## src/rtl/wave_seq_ctrl.sv

```systemverilog
// -----------------------------------------------------------------------------
// wave_seq_ctrl
//   Sequencer and output selector for the lab waveform generators
//   (sine, square, triangle, sine-square). It produces the step-rate
//   enable and the in-phase clear for the generators, and drives a
//   registered mux that picks one generator. New configuration is taken
//   through a valid/ready handshake and only takes effect on a waveform
//   period boundary, so the output never switches mid-period.
//
// Ports:
//   clk           system clock, rising edge
//   rst           asynchronous reset, active-low
//   cfg_valid     configuration offered
//   cfg_ready     configuration can be accepted
//   cfg_wave      waveform select: 0 sine, 1 square, 2 triangle, 3 sine-square
//   cfg_div       tick period minus one
//   cfg_burst     periods to play, 0 = continuous
//   start         begin playback (sampled in IDLE only)
//   stop          graceful stop request (finish the current period)
//   wave_in0..3   generator samples
//   gen_en        one-cycle step enable to the generators
//   gen_clr       one-cycle synchronous clear to the generators
//   wave_out      selected sample, registered (1 cycle latency)
//   period_done   one-cycle pulse per completed period
//   busy          high in every state except IDLE
//   o_dbg_state   current FSM state (0 IDLE, 1 LOAD, 2 RUN, 3 FINISH)
// -----------------------------------------------------------------------------
module wave_seq_ctrl #(
    parameter int DIV_W        = 16,
    parameter int BURST_W      = 8,
    parameter int PERIOD_STEPS = 402
) (
    input  logic               clk,
    input  logic               rst,
    input  logic               cfg_valid,
    output logic               cfg_ready,
    input  logic [1:0]         cfg_wave,
    input  logic [DIV_W-1:0]   cfg_div,
    input  logic [BURST_W-1:0] cfg_burst,
    input  logic               start,
    input  logic               stop,
    input  logic [7:0]         wave_in0,
    input  logic [7:0]         wave_in1,
    input  logic [7:0]         wave_in2,
    input  logic [7:0]         wave_in3,
    output logic               gen_en,
    output logic               gen_clr,
    output logic [7:0]         wave_out,
    output logic               period_done,
    output logic               busy,
    output logic [1:0]         o_dbg_state
);

    localparam int STEP_W = (PERIOD_STEPS > 2) ? $clog2(PERIOD_STEPS) : 1;
    localparam logic [STEP_W-1:0] STEP_LAST = STEP_W'(PERIOD_STEPS - 1);
    localparam logic [7:0] WAVE_REST = 8'h7F;

    localparam logic [1:0] ST_IDLE   = 2'd0;
    localparam logic [1:0] ST_LOAD   = 2'd1;
    localparam logic [1:0] ST_RUN    = 2'd2;
    localparam logic [1:0] ST_FINISH = 2'd3;

    logic [1:0]         r_state;
    logic [DIV_W-1:0]   r_div_cnt;
    logic [STEP_W-1:0]  r_step_cnt;
    logic [BURST_W-1:0] r_per_cnt;

    logic [1:0]         r_act_wave;
    logic [DIV_W-1:0]   r_act_div;
    logic [BURST_W-1:0] r_act_burst;
    logic [1:0]         r_sh_wave;
    logic [DIV_W-1:0]   r_sh_div;
    logic [BURST_W-1:0] r_sh_burst;
    logic               r_cfg_loaded;
    logic               r_pending;

    logic [7:0]         r_wave_out;
    logic               r_period_done;

    logic               w_counting;
    logic               w_xfer;
    logic               w_tick;
    logic               w_boundary;
    logic               w_burst_end;
    logic               w_next_counting;
    logic [1:0]         w_state_nxt;
    logic [7:0]         w_sel;

    // Handshake: a transfer happens on a rising edge where cfg_valid and
    // cfg_ready are both high. cfg_ready is always high in IDLE (the word goes
    // straight into the active config); elsewhere it is high only while the
    // single shadow slot is empty. The offer may be held with cfg_valid
    // high for any number of cycles while cfg_ready is low; nothing changes.
    assign cfg_ready  = (r_state == ST_IDLE) || !r_pending;
    assign w_xfer     = cfg_valid && cfg_ready;

    assign w_counting  = (r_state == ST_RUN) || (r_state == ST_FINISH);
    assign w_tick      = w_counting && (r_div_cnt == r_act_div);
    assign w_boundary  = w_tick && (r_step_cnt == STEP_LAST);
    assign w_burst_end = (r_act_burst != '0) &&
                         (({1'b0, r_per_cnt} + 1'b1) == {1'b0, r_act_burst});
    assign w_next_counting = (w_state_nxt == ST_RUN) || (w_state_nxt == ST_FINISH);

    always_comb begin
        w_sel = wave_in0;
        case (r_act_wave)
            2'd0:    w_sel = wave_in0;
            2'd1:    w_sel = wave_in1;
            2'd2:    w_sel = wave_in2;
            default: w_sel = wave_in3;
        endcase
    end

    // Boundary actions in priority order: burst complete, graceful finish,
    // pending reconfiguration, otherwise keep playing. A stop request only
    // turns RUN into FINISH when the cycle would otherwise stay in RUN, so a
    // stop that coincides with a drop to IDLE or a reload is not acted on.
    always_comb begin
        w_state_nxt = r_state;
        case (r_state)
            ST_IDLE: begin
                if (start && (r_cfg_loaded || w_xfer)) begin
                    w_state_nxt = ST_LOAD;
                end
            end
            ST_LOAD: begin
                w_state_nxt = ST_RUN;
            end
            ST_RUN, ST_FINISH: begin
                if (w_boundary) begin
                    if (w_burst_end || (r_state == ST_FINISH)) begin
                        w_state_nxt = ST_IDLE;
                    end else if (r_pending) begin
                        w_state_nxt = ST_LOAD;
                    end
                end
                if ((r_state == ST_RUN) && (w_state_nxt == ST_RUN) && stop) begin
                    w_state_nxt = ST_FINISH;
                end
            end
            default: begin
                w_state_nxt = ST_IDLE;
            end
        endcase
    end

    // State and counters
    always_ff @(posedge clk or negedge rst) begin
        if (!rst) begin
            r_state    <= ST_IDLE;
            r_div_cnt  <= '0;
            r_step_cnt <= '0;
            r_per_cnt  <= '0;
        end else begin
            r_state <= w_state_nxt;
            if (r_state == ST_LOAD) begin
                r_div_cnt  <= '0;
                r_step_cnt <= '0;
                r_per_cnt  <= '0;
            end else if (w_counting) begin
                if (w_tick) begin
                    r_div_cnt <= '0;
                    if (w_boundary) begin
                        r_step_cnt <= '0;
                        if (w_next_counting) begin
                            // plain continuation: count the period, saturating
                            if (!(&r_per_cnt)) begin
                                r_per_cnt <= r_per_cnt + 1'b1;
                            end
                        end else begin
                            r_per_cnt <= '0;
                        end
                    end else begin
                        r_step_cnt <= r_step_cnt + 1'b1;
                    end
                end else begin
                    r_div_cnt <= r_div_cnt + 1'b1;
                end
            end
        end
    end

    // Active and shadow configuration
    always_ff @(posedge clk or negedge rst) begin
        if (!rst) begin
            r_act_wave   <= '0;
            r_act_div    <= '0;
            r_act_burst  <= '0;
            r_sh_wave    <= '0;
            r_sh_div     <= '0;
            r_sh_burst   <= '0;
            r_cfg_loaded <= 1'b0;
            r_pending    <= 1'b0;
        end else begin
            if (w_xfer) begin
                if (r_state == ST_IDLE) begin
                    // a word accepted in IDLE supersedes anything still pending
                    r_act_wave   <= cfg_wave;
                    r_act_div    <= cfg_div;
                    r_act_burst  <= cfg_burst;
                    r_cfg_loaded <= 1'b1;
                    r_pending    <= 1'b0;
                end else begin
                    r_sh_wave  <= cfg_wave;
                    r_sh_div   <= cfg_div;
                    r_sh_burst <= cfg_burst;
                    r_pending  <= 1'b1;
                end
            end else if (r_pending && (w_state_nxt == ST_LOAD)) begin
                // reload either at a period boundary or at the next start
                r_act_wave  <= r_sh_wave;
                r_act_div   <= r_sh_div;
                r_act_burst <= r_sh_burst;
                r_pending   <= 1'b0;
            end
        end
    end

    // Output register: follows the selected generator only while playback
    // continues across the edge; rests at mid-scale otherwise.
    always_ff @(posedge clk or negedge rst) begin
        if (!rst) begin
            r_wave_out    <= WAVE_REST;
            r_period_done <= 1'b0;
        end else begin
            r_wave_out    <= (w_counting && w_next_counting) ? w_sel : WAVE_REST;
            r_period_done <= w_boundary;
        end
    end

    assign gen_en      = w_tick;
    assign gen_clr     = (r_state == ST_LOAD);
    assign busy        = (r_state != ST_IDLE);
    assign wave_out    = r_wave_out;
    assign period_done = r_period_done;
    assign o_dbg_state = r_state;

endmodule
```

## config.mk

```make
export PLATFORM = ihp-sg13g2
export DESIGN_NAME = wave_seq_ctrl
export DESIGN_NICKNAME = d
export VERILOG_FILES = /design/src/rtl/wave_seq_ctrl.sv
export SDC_FILE = /design/constraint.sdc
export NUM_CORES = 1
export LEC_CHECK = 0
export ABC_AREA = 1
export BUFFER_PORTS_ARGS = -buffer_cell sg13g2_buf_2
export CAP_MARGIN = 25
export CORE_UTILIZATION = 35
export DETAILED_ROUTE_END_ITERATION = 12
export PLACE_DENSITY = 0.51
export SYNTH_ARGS = -nofsm -noshare
export SYNTH_HDL_FRONTEND = slang
export SYNTH_SLANG_ARGS = --single-unit
```

## constraint.sdc

```tcl
create_clock -name clk -period 2.02 [get_ports clk]
set_input_delay 0.303 -clock clk [delete_from_list [all_inputs] [get_ports clk]]
set_output_delay 0.303 -clock clk [all_outputs]
set_load 0.02 [all_outputs]
```

==> results_dict.tcl, run 1 <==
set metrics [dict create \
    vias 4531 \
    slew_viol_final 0 \
    ys_seq_elements 98 \
    antenna_cells 0 \
    antenna_left 0 \
    wl_um 18860 \
    drv_cap 0 \
    yosys.area.top_type "dfrbpq_1" \
    drive_gt1_share_pct 20.13 \
    drc 0 \
    cts_sinks 98 \
    violations "max-fanout violations" \
    period_share_pct 88.43 \
    grt_remaining_overflow 0 \
    wl_metal3_um 9310 \
    p_leak_nw 1026 \
    h-tree-depth 4 \
    cts_made_buffers 17 \
    grt_usage_pct 6.517 \
    grt_max_degree 17 \
    final_nets 846 \
    routed_via_density 5.699 \
    synth.distinct_cells 29 \
    crit_path_start "r_per_cnt[0]" \
    worstSetupPathType "register to register" \
    routed.top_layer "Metal5" \
    area_growth_pct 17.04 \
    synth.avg_cell_area_um2 14.77 \
    finalSetupViolations 0 \
    dp.cells 762 \
    setup-tns-final_ns 0 \
    reg2reg_from "r_per_cnt[0]" \
    final_cell_mix "inv_1, nand2_1, dfrbpq_1" \
    core_area_um2 26920 \
    num_rows 43 \
    dieHeight_um 201.0 \
    drt_iter0_markers 165 \
    internal-power_mw 5.487 \
    port-buffer-count 77 \
    status "complete, but fails checks" \
    max_freq_mhz 559.8 \
    ctsHoldBuffers 0 \
    path_max_fanout 7 \
    powerDensity_nw_per_um2 651.9 \
    min_path_type "input port to register" \
    drt-metal2-wl_um 9414 \
    comb_power_share_pct 22.8 \
    floorplan.initialDensity_pct 35.84 \
    clock_latency_ns 0.30 \
    grt_pass1_wl_um 30130 \
    synthesis.area_um2 9647 \
    p_sw_share_pct 25.44 \
    ir_worst_vdd_mv 8.477 \
    crit_path_end_kind "register" \
    dp_hpwl_um 15180 \
    wl_per_cell_um 23.72 \
    hold_viol_final 0 \
    grt_antenna_before_repair 0 \
    clockBufferDepth 2 \
    seqPwrFrac_pct 52.4 \
    grt_pass1_vias 4971 \
    synth.top_cell.area_share_pct 49.77 \
    place.gp.congestion 0.4850 \
    cts_tree "done" \
    drv_fanout 1 \
    taps 0 \
    synth_nets 716 \
    arrival_ns 1.97 \
    ys_top_cells_by_area "dfrbpq_1, nand2_1, inv_1" \
    die_w_um 201.0 \
    firstDrtPassIters 4 \
    route.metal4.wl_um 127 \
    startpoint_type "register" \
    die_area_um2 40410 \
    netSwitchingPower_mw 1.873 \
    fin_cells 795 \
    slew_headroom_pct 86.80 \
    rsz0062_at_grt "no" \
    tightest_slew_ns 0.3309 \
    worstPathRequired_ns 2.20 \
    synthesis.instances 653 \
    p_clk_share_pct 24.8 \
    path_clk_slew_ns 0.03 \
    cts_root_buf "buf_8" \
    ys_warn_count 1 \
    final_common_cell "inv_1" \
    fin_crit_ns 1.786 \
    ioPinCount 78 \
    synth-seq-area-share_pct 49.77 \
    holdCritStartpoint "cfg_div[5]" \
    fin_skew_ns 0.003910 \
]
state kept, by name, summed over array words and instances (netlist names):
name	count
r_sh_burst	8
r_cfg_loaded	1
r_sh_wave	2
o_dbg_state	2
r_act_wave	2
r_pending	1
r_act_burst	8
r_per_cnt	8
period_done	1
r_act_div	16
r_step_cnt	9
wave_out	8
r_sh_div	16
r_div_cnt	16
final cells by class:
class	count	area [µm²]
fill	1732	15630
clock inverter	14	76.20
multi-input combinational	437	3979
clock buffer	17	749.3
timing repair buffer	139	1188
sequential	98	4806
inverter	90	491.7
repair_timing:
action / in CTS / in global routing
setup buffers: 0 / 2
setup endpoints to repair: 0 / 34
gates resized for setup: 0 / 6
logic make-up (layout without fill, tap and decap cells):
group                     count (synthesis)  count (layout)  synth area share, %
AOI/OAI and AO/OA                        96              96                9.604
xor gates and xnor gates                 16              16                2.408
buffers and inverters                   118             260                9.066
DFF                                      98              98                49.77
muxes                                     1               1               0.1881
and+or+nand+nor                         324             324                28.97
layer usage:
| layer | track usage, % | vias up |
|---|---|---|
| Metal3 | 11.89 | 40 |
| Metal1 | - | 2450 |
| Metal2 | 14.36 | 2039 |
| Metal4 | 0 | 2 |
| Metal5 | 0 | - |
cells in the mapped netlist:
| master | n |
|---|---|
| nor2b_1 | 5 |
| nand2_1 | 103 |
| buf_8 | 6 |
| nor3_2 | 2 |
| a21oi_1 | 42 |
| xnor2_1 | 8 |
| nand4_1 | 9 |
| nor3_1 | 21 |
| xor2_1 | 8 |
| buf_1 | 17 |
| o21ai_1 | 31 |
| a22oi_1 | 18 |
| nor2_2 | 5 |
| dfrbpq_1 | 98 |
| buf_16 | 2 |
| nor2_1 | 66 |
| buf_2 | 3 |
| nor2b_2 | 2 |
| inv_1 | 89 |
| inv_2 | 1 |
| a21o_1 | 2 |
| nand2_2 | 41 |
| nand3_1 | 42 |
| and2_1 | 3 |
| nor4_1 | 4 |
| nand2b_1 | 12 |
| a221oi_1 | 3 |
| mux2_1 | 1 |
| and3_1 | 9 |
path summary, 6_finish.rpt:
path | to | slack, ns | cells past startpoint
min | r_sh_div[5] | 0.19 | 3
max reg2reg | r_act_div[0] | 0.23 | 19
min in group asynchronous | r_sh_div[0] | 0.43 | 2
max | r_act_div[0] | 0.23 | 19
min reg2reg | r_sh_div[5] | 0.29 | 2
max in group asynchronous | r_step_cnt[6] | 1.25 | 3
metrics by stage:
| stage | hold slack (ns) | total power [mW] | utilization (%) | instance area [µm²] | setup WS (ns) |
|---|---|---|---|---|---|
| finish | 0.1924 | 7.361 | 41.95 | 11290 | 0.2337 |
| global route | 0.1710 | 7.779 | 41.95 | 11290 | 0.006523 |
| CTS | 0.1763 | 7.414 | 41.79 | 11250 | 0.08064 |
| detailed placement | 0.2808 | 5.568 | 38.73 | 10420 | 0.1036 |
| global placement | 0.2778 | 5.533 | 38.73 | 10420 | 0.1613 |
| floorplan | 0.2665 | 5.101 | - | 9647 | 0.2738 |
power by group through the flow:
stage	sequential [mW]	combinational (mW)	clock (mW)
2_1_floorplan	3.76	1.34	0
3_3_place_gp	3.88	1.66	0
3_5_place_dp	3.89	1.68	0
4_1_cts	3.86	1.69	1.86
5_1_grt	3.92	1.91	1.95
6_report	3.86	1.68	1.83
worst max-delay path, stage by stage (launching register included):
cell      delay, ns
dfrbpq_2       0.24
nand2_2        0.08
nor3_2         0.11
nand3_1        0.11
buf_4          0.10
nor2_1         0.08
nand2_1        0.09
nand3_1        0.05
nor2_1         0.05
nand2_2        0.04
nand2_2        0.04
nand2_2        0.04
nand2_1        0.06
nand2_1        0.04
nor2b_2        0.13
nand2_2        0.06
nand2_2        0.07
buf_1          0.16
nand2_2        0.07
nand2_1        0.04
(Power assumes the default switching activity.)
==> run 2: changes to the inputs <==
--- a/config.mk
+++ b/config.mk
@@ -7,10 +7,10 @@
 export LEC_CHECK = 0
 export ABC_AREA = 1
 export BUFFER_PORTS_ARGS = -buffer_cell sg13g2_buf_2
-export CAP_MARGIN = 25
-export CORE_UTILIZATION = 35
+export CAP_MARGIN = 15
+export CORE_UTILIZATION = 58
 export DETAILED_ROUTE_END_ITERATION = 12
-export PLACE_DENSITY = 0.51
+export PLACE_DENSITY = 0.85
 export SYNTH_ARGS = -nofsm -noshare
 export SYNTH_HDL_FRONTEND = slang
 export SYNTH_SLANG_ARGS = --single-unit
==> results_dict.tcl, run 2 (synthesis gave the netlist of run 1 again) <==
set metrics [dict create \
    die_w_um 164.0 \
    p_total_mw 6.666 \
    cts_made_buffers 17 \
    slew_viol_final 0 \
    final_cell_mix "inv_1, nand2_1, dfrbpq_1" \
    holdPathStages 3 \
    dp.cells 756 \
    setup-tns-final_ns 0 \
    routed_via_density 5.839 \
    drt_iter0_markers 306 \
    clock_latency_ns 0.34 \
    holdCritStartpoint "cfg_div[13]" \
    grt_max_degree 17 \
    ctsHoldBuffers 0 \
    grt_pass1_wl_um 27890 \
    crit_path_start "r_per_cnt[2]" \
    violations "max-fanout violations" \
    ioPinCount 78 \
    hold_viol_final 0 \
    wl_um 17270 \
    hold_slack_ns 0.1631 \
    clockBufferDepth 2 \
    fin_crit_ns 1.871 \
    multiInputGateArea_um2 3990 \
    dieHeight_um 164.0 \
    min_path_type "input port to register" \
    antenna_cells 0 \
    core_area_um2 16050 \
    taps 0 \
    drv_cap 0 \
    period_share_pct 92.61 \
    grt_remaining_overflow 0 \
    startpoint_type "register" \
    reg2reg_from "r_per_cnt[2]" \
    fin_skew_ns 0.009878 \
    r2r_setup_slack_ns 0.15 \
    drv_fanout 1 \
    die_area_um2 26890 \
    worstRegToRegCells 20 \
    tightest_slew_ns 0.3264 \
    worstPathRequired_ns 2.23 \
    arrival_ns 2.08 \
    antenna_left 0 \
    area_growth_pct 13.65 \
    floorplan.initialDensity_pct 60.12 \
    path_clk_slew_ns 0.04 \
    regArea_um2 4806 \
    drc 0 \
    r2r_end "r_act_div[5]" \
    worstSetupPathType "register to register" \
    p_leak_nw 378.6 \
    reg.largest.list "r_act_div (16), r_div_cnt (16), r_sh_div (16)" \
    num_rows 33 \
    firstDrtPassIters 4 \
    place.gp.congestion 0.5275 \
    grt_usage_pct 8.899 \
    wl_per_cell_um 21.70 \
    powerDensity_nw_per_um2 608.0 \
    crit_path_end_kind "register" \
    port-buffer-count 77 \
    status "complete, but fails checks" \
    nFillCells 791 \
    cts_tree "done" \
    fin_cells 796 \
    finalSetupViolations 0 \
    path_max_fanout 7 \
    grt_antenna_before_repair 0 \
    cts_sinks 98 \
    ir_worst_vdd_mv 6.728 \
    grt_pass1_vias 4705 \
    dp_hpwl_um 13930 \
    drive_gt1_share_pct 19.60 \
    max_freq_mhz 534.5 \
    min_delay_worst_endpoint "r_sh_div[13]" \
    h-tree-depth 4 \
    vias 4648 \
    cts_root_buf "buf_4" \
    slew_headroom_pct 86.98 \
    final_nets 847 \
]
==> run 2: cell count changes in the layout (fill, tap and decap cells not counted), sizes merged <==
cell and delta:
buf +1
==> run 2: stage by stage <==
step | cell area (µm²) | util, % | setup WS (ns)
after floorplan | 9647 | - | 0.2738
after global placement | 10410 | 64.86 | 0.1606
after detailed placement | 10410 | 64.86 | 0.04125
after CTS | 10880 | 67.77 | 0.009647
after global routing | 10960 | 68.33 | -0.02281
final | 10960 | 68.33 | 0.1492
==> run 2: cell type report <==
cell class                      count  area share, %
Inverter                           90          4.485
Clock buffer                       17          3.574
Sequential cell                    98          43.84
Multi-Input combinational cell    437          36.39
Timing Repair Buffer              140          11.02
Clock inverter                     14         0.6950
==> run 2: worst max path at each step <==
stage                     depth (start not counted)              to
final                                            20    r_act_div[5]
after global routing                             20  r_act_burst[5]
after CTS                                        18   r_act_div[15]
after detailed placement                         18   r_act_div[15]
after global placement                           18   r_act_div[15]
after floorplan                                  18    r_act_div[9]
==> run 2: what timing repair did <==
| item | CTS | global route |
|---|---|---|
| hold endpoints to repair | 0 | 0 |
| endpoints found under the setup margin | 0 | 31 |
| setup buffers | 0 | 9 |
| gates resized for setup | 0 | 6 |
==> run 2: critical path, stage by stage (launching register included) <==
cell and delay (ns):
dfrbpq_1 0.23, inv_1 0.06, nor3_2 0.12, nand3_1 0.17, buf_1 0.11, nand2_2 0.04, nand2_2 0.05, nand2_1 0.04
nand2_1 0.06, nor2_2 0.07, nand2_2 0.06, nand2_2 0.04, nand2_2 0.05, nand2_2 0.05, nand3_1 0.09, nor2b_2 0.09
nand2_2 0.09, nand2_2 0.12, buf_8 0.13, nand2_2 0.05, nand2_1 0.05
==> run 2: power by group <==
group	switching, mW	internal, mW	total, mW
Sequential	0.299	3.54	3.84
Combinational	0.973	0.745	1.72
Clock	0.488	0.618	1.11
==> run 2: layer usage <==
metal | vias up | routed length (µm) | GRT usage [%]
Metal1 | 2448 | - | -
Metal2 | 2085 | 9272 | 22.63
Metal3 | 113 | 7326 | 13.85
Metal4 | 2 | 654 | 0.05104
Metal5 | - | 20 | 0
==> run 3: changes to the inputs <==
--- a/config.mk
+++ b/config.mk
@@ -10,7 +10,7 @@
 export CAP_MARGIN = 15
 export CORE_UTILIZATION = 58
 export DETAILED_ROUTE_END_ITERATION = 12
-export PLACE_DENSITY = 0.85
+export PLACE_DENSITY_LB_ADDON = 0.05
 export SYNTH_ARGS = -nofsm -noshare
 export SYNTH_HDL_FRONTEND = slang
 export SYNTH_SLANG_ARGS = --single-unit
==> results_dict.tcl, run 3 (synthesis gave the netlist of run 1 again) <==
set metrics [dict create \
    firstDrtPassIters 4 \
    drt_iter0_markers 226 \
    holdCritStartpoint "cfg_burst[1]" \
    fin_skew_ns 0.005680 \
    reg2reg_from "r_per_cnt[1]" \
    ioPinCount 78 \
    hold_viol_final 0 \
    vias 4580 \
    taps 0 \
    final_cell_mix "inv_1, nand2_1, dfrbpq_1" \
    antenna_left 0 \
    grt_max_degree 17 \
    nFillCells 785 \
    crit_path_end_kind "register" \
    path_max_fanout 7 \
    routed_via_density 5.754 \
    drv_fanout 1 \
    antenna_cells 0 \
    fin_crit_ns 1.845 \
    slew_headroom_pct 86.47 \
    crit_path_start "r_per_cnt[1]" \
    drc 0 \
    violations "max-fanout violations" \
    worstPathRequired_ns 2.24 \
    critical_path.top_delay_family "simple AND/OR/NAND/NOR gates" \
    internal-power_mw 4.907 \
    wl_per_cell_um 21.53 \
    cpMaxStageDelayCell "dfrbpq_2" \
    period_share_pct 91.31 \
    status "complete, but fails checks" \
    drv_cap 0 \
    dp.cells 758 \
    hold_slack_ns 0.1575 \
    place_ws_ns 0.1041 \
    fin_cells 796 \
    cts_made_buffers 17 \
    comb_power_share_pct 25.8 \
    startpoint_type "register" \
    worst_slack_ns 0.1755 \
    min_path_type "input port to register" \
    wl_um 17140 \
    final_nets 847 \
    slew_viol_final 0 \
    cp_num_buf_inv 3 \
    arrival_ns 2.07 \
    clock_latency_ns 0.34 \
    final_common_cell "inv_1" \
    grt_usage_pct 8.969 \
    cts_root_buf "buf_4" \
    design_area_um2 10980 \
    setup-tns-final_ns 0 \
    finalSetupViolations 0 \
    dp_hpwl_um 13640 \
    h-tree-depth 4 \
    cts_sinks 98 \
    p_leak_nw 381.8 \
    grt_remaining_overflow 0 \
    max_freq_mhz 542.1 \
    powerDensity_nw_per_um2 605.9 \
    worstPathCellList "nand2_2 -> nor3_2 -> nand3_1 -> buf_4 -> nor2_1 -> nand2_1 -> nand3_1 -> nor2_1 -> nand2_2 -> nand2_2 -> nand2_2 -> nand2_2 -> buf_1 -> o21ai_1 -> buf_1 -> and2_1 -> a21o_1" \
    worstSetupPathType "register to register" \
    tightest_slew_ns 0.3393 \
    grt_pass1_wl_um 28040 \
    core_area_um2 16050 \
    rsz0062_at_grt "yes" \
    area_growth_pct 13.80 \
    die_w_um 164.0 \
    place_area_um2 10430 \
    crit_top_cell "nand2_2" \
    seqPwrFrac_pct 57.5 \
    reg.largest.list "r_act_div (16), r_div_cnt (16), r_sh_div (16)" \
    p_sw_share_pct 26.22 \
    p_clk_share_pct 16.7 \
    ir_worst_vdd_mv 8.960 \
    drive_gt1_share_pct 20.23 \
    num_rows 33 \
    floorplan.initialDensity_pct 60.12 \
    critPathMaxStageDelay_ns 0.21 \
    netSwitchingPower_mw 1.744 \
    place.gp.congestion 0.4727 \
    path_clk_slew_ns 0.04 \
    clockBufferDepth 2 \
    port-buffer-count 77 \
    grt_antenna_before_repair 0 \
    die_area_um2 26890 \
    grt_pass1_vias 4699 \
    cts_tree "done" \
    dieHeight_um 164.0 \
]
[run 3: cell types whose count changed in the layout (fill, tap and decap cells not counted), moves of 2 or more]
cell and change:
nand2_1 -2, nand2_2 +2, buf_1 -5, buf_2 +4
[run 3: through the flow]
stage               power [mW]  util [%]
CTS                      6.659     67.91
global route             7.044     68.42
floorplan                5.101         -
finish                   6.652     68.42
global placement         5.484     64.95
detailed placement       5.541     64.99
[run 3: repair_timing]
action | CTS | global route
gates resized for setup | 0 | 6
setup buffers | 0 | 7
endpoints found under the setup margin | 0 | 36
hold buffers | 0 | 0
[run 3: final cells by class]
cell class,instances,area (µm²),share of cell area [%]
clock inverter,14,76.20,0.6941
inverter,90,491.7,4.479
clock buffer,17,391.9,3.570
sequential,98,4806,43.78
multi-input combinational,437,3990,36.34
timing repair buffer,140,1223,11.14
[run 3: worst paths after layout]
check                      slack, ns       endpoint  depth (start not counted)
min                             0.16  r_sh_burst[1]                          3
max reg2reg                     0.18   r_per_cnt[1]                         17
min reg2reg                     0.29   r_sh_div[15]                          2
max in group asynchronous       1.22    r_sh_div[4]                          4
min in group asynchronous       0.19   r_sh_div[11]                          1
max                             0.18   r_per_cnt[1]                         17
[run 3: worst min-delay path: stages]
cell and delay (ns):
buf_2 0.06, inv_1 0.04, o21ai_1 0.06
[run 3: per-layer routing]
| layer | up-vias | routed length [µm] | global-route usage, % |
|---|---|---|---|
| Metal4 | 0 | 466 | 0 |
| Metal1 | 2451 | - | - |
| Metal5 | - | 0 | 0 |
| Metal3 | 77 | 7536 | 14.26 |
| Metal2 | 2052 | 9134 | 22.47 |
[run 3: power groups by stage]
| stage | combinational (mW) | clock [mW] | sequential [mW] |
|---|---|---|---|
| after floorplan | 1.34 | 0 | 3.76 |
| after global placement | 1.64 | 0 | 3.84 |
| after detailed placement | 1.68 | 0 | 3.86 |
| after CTS | 1.69 | 1.13 | 3.83 |
| after global routing | 1.95 | 1.21 | 3.89 |
| final | 1.72 | 1.11 | 3.83 |
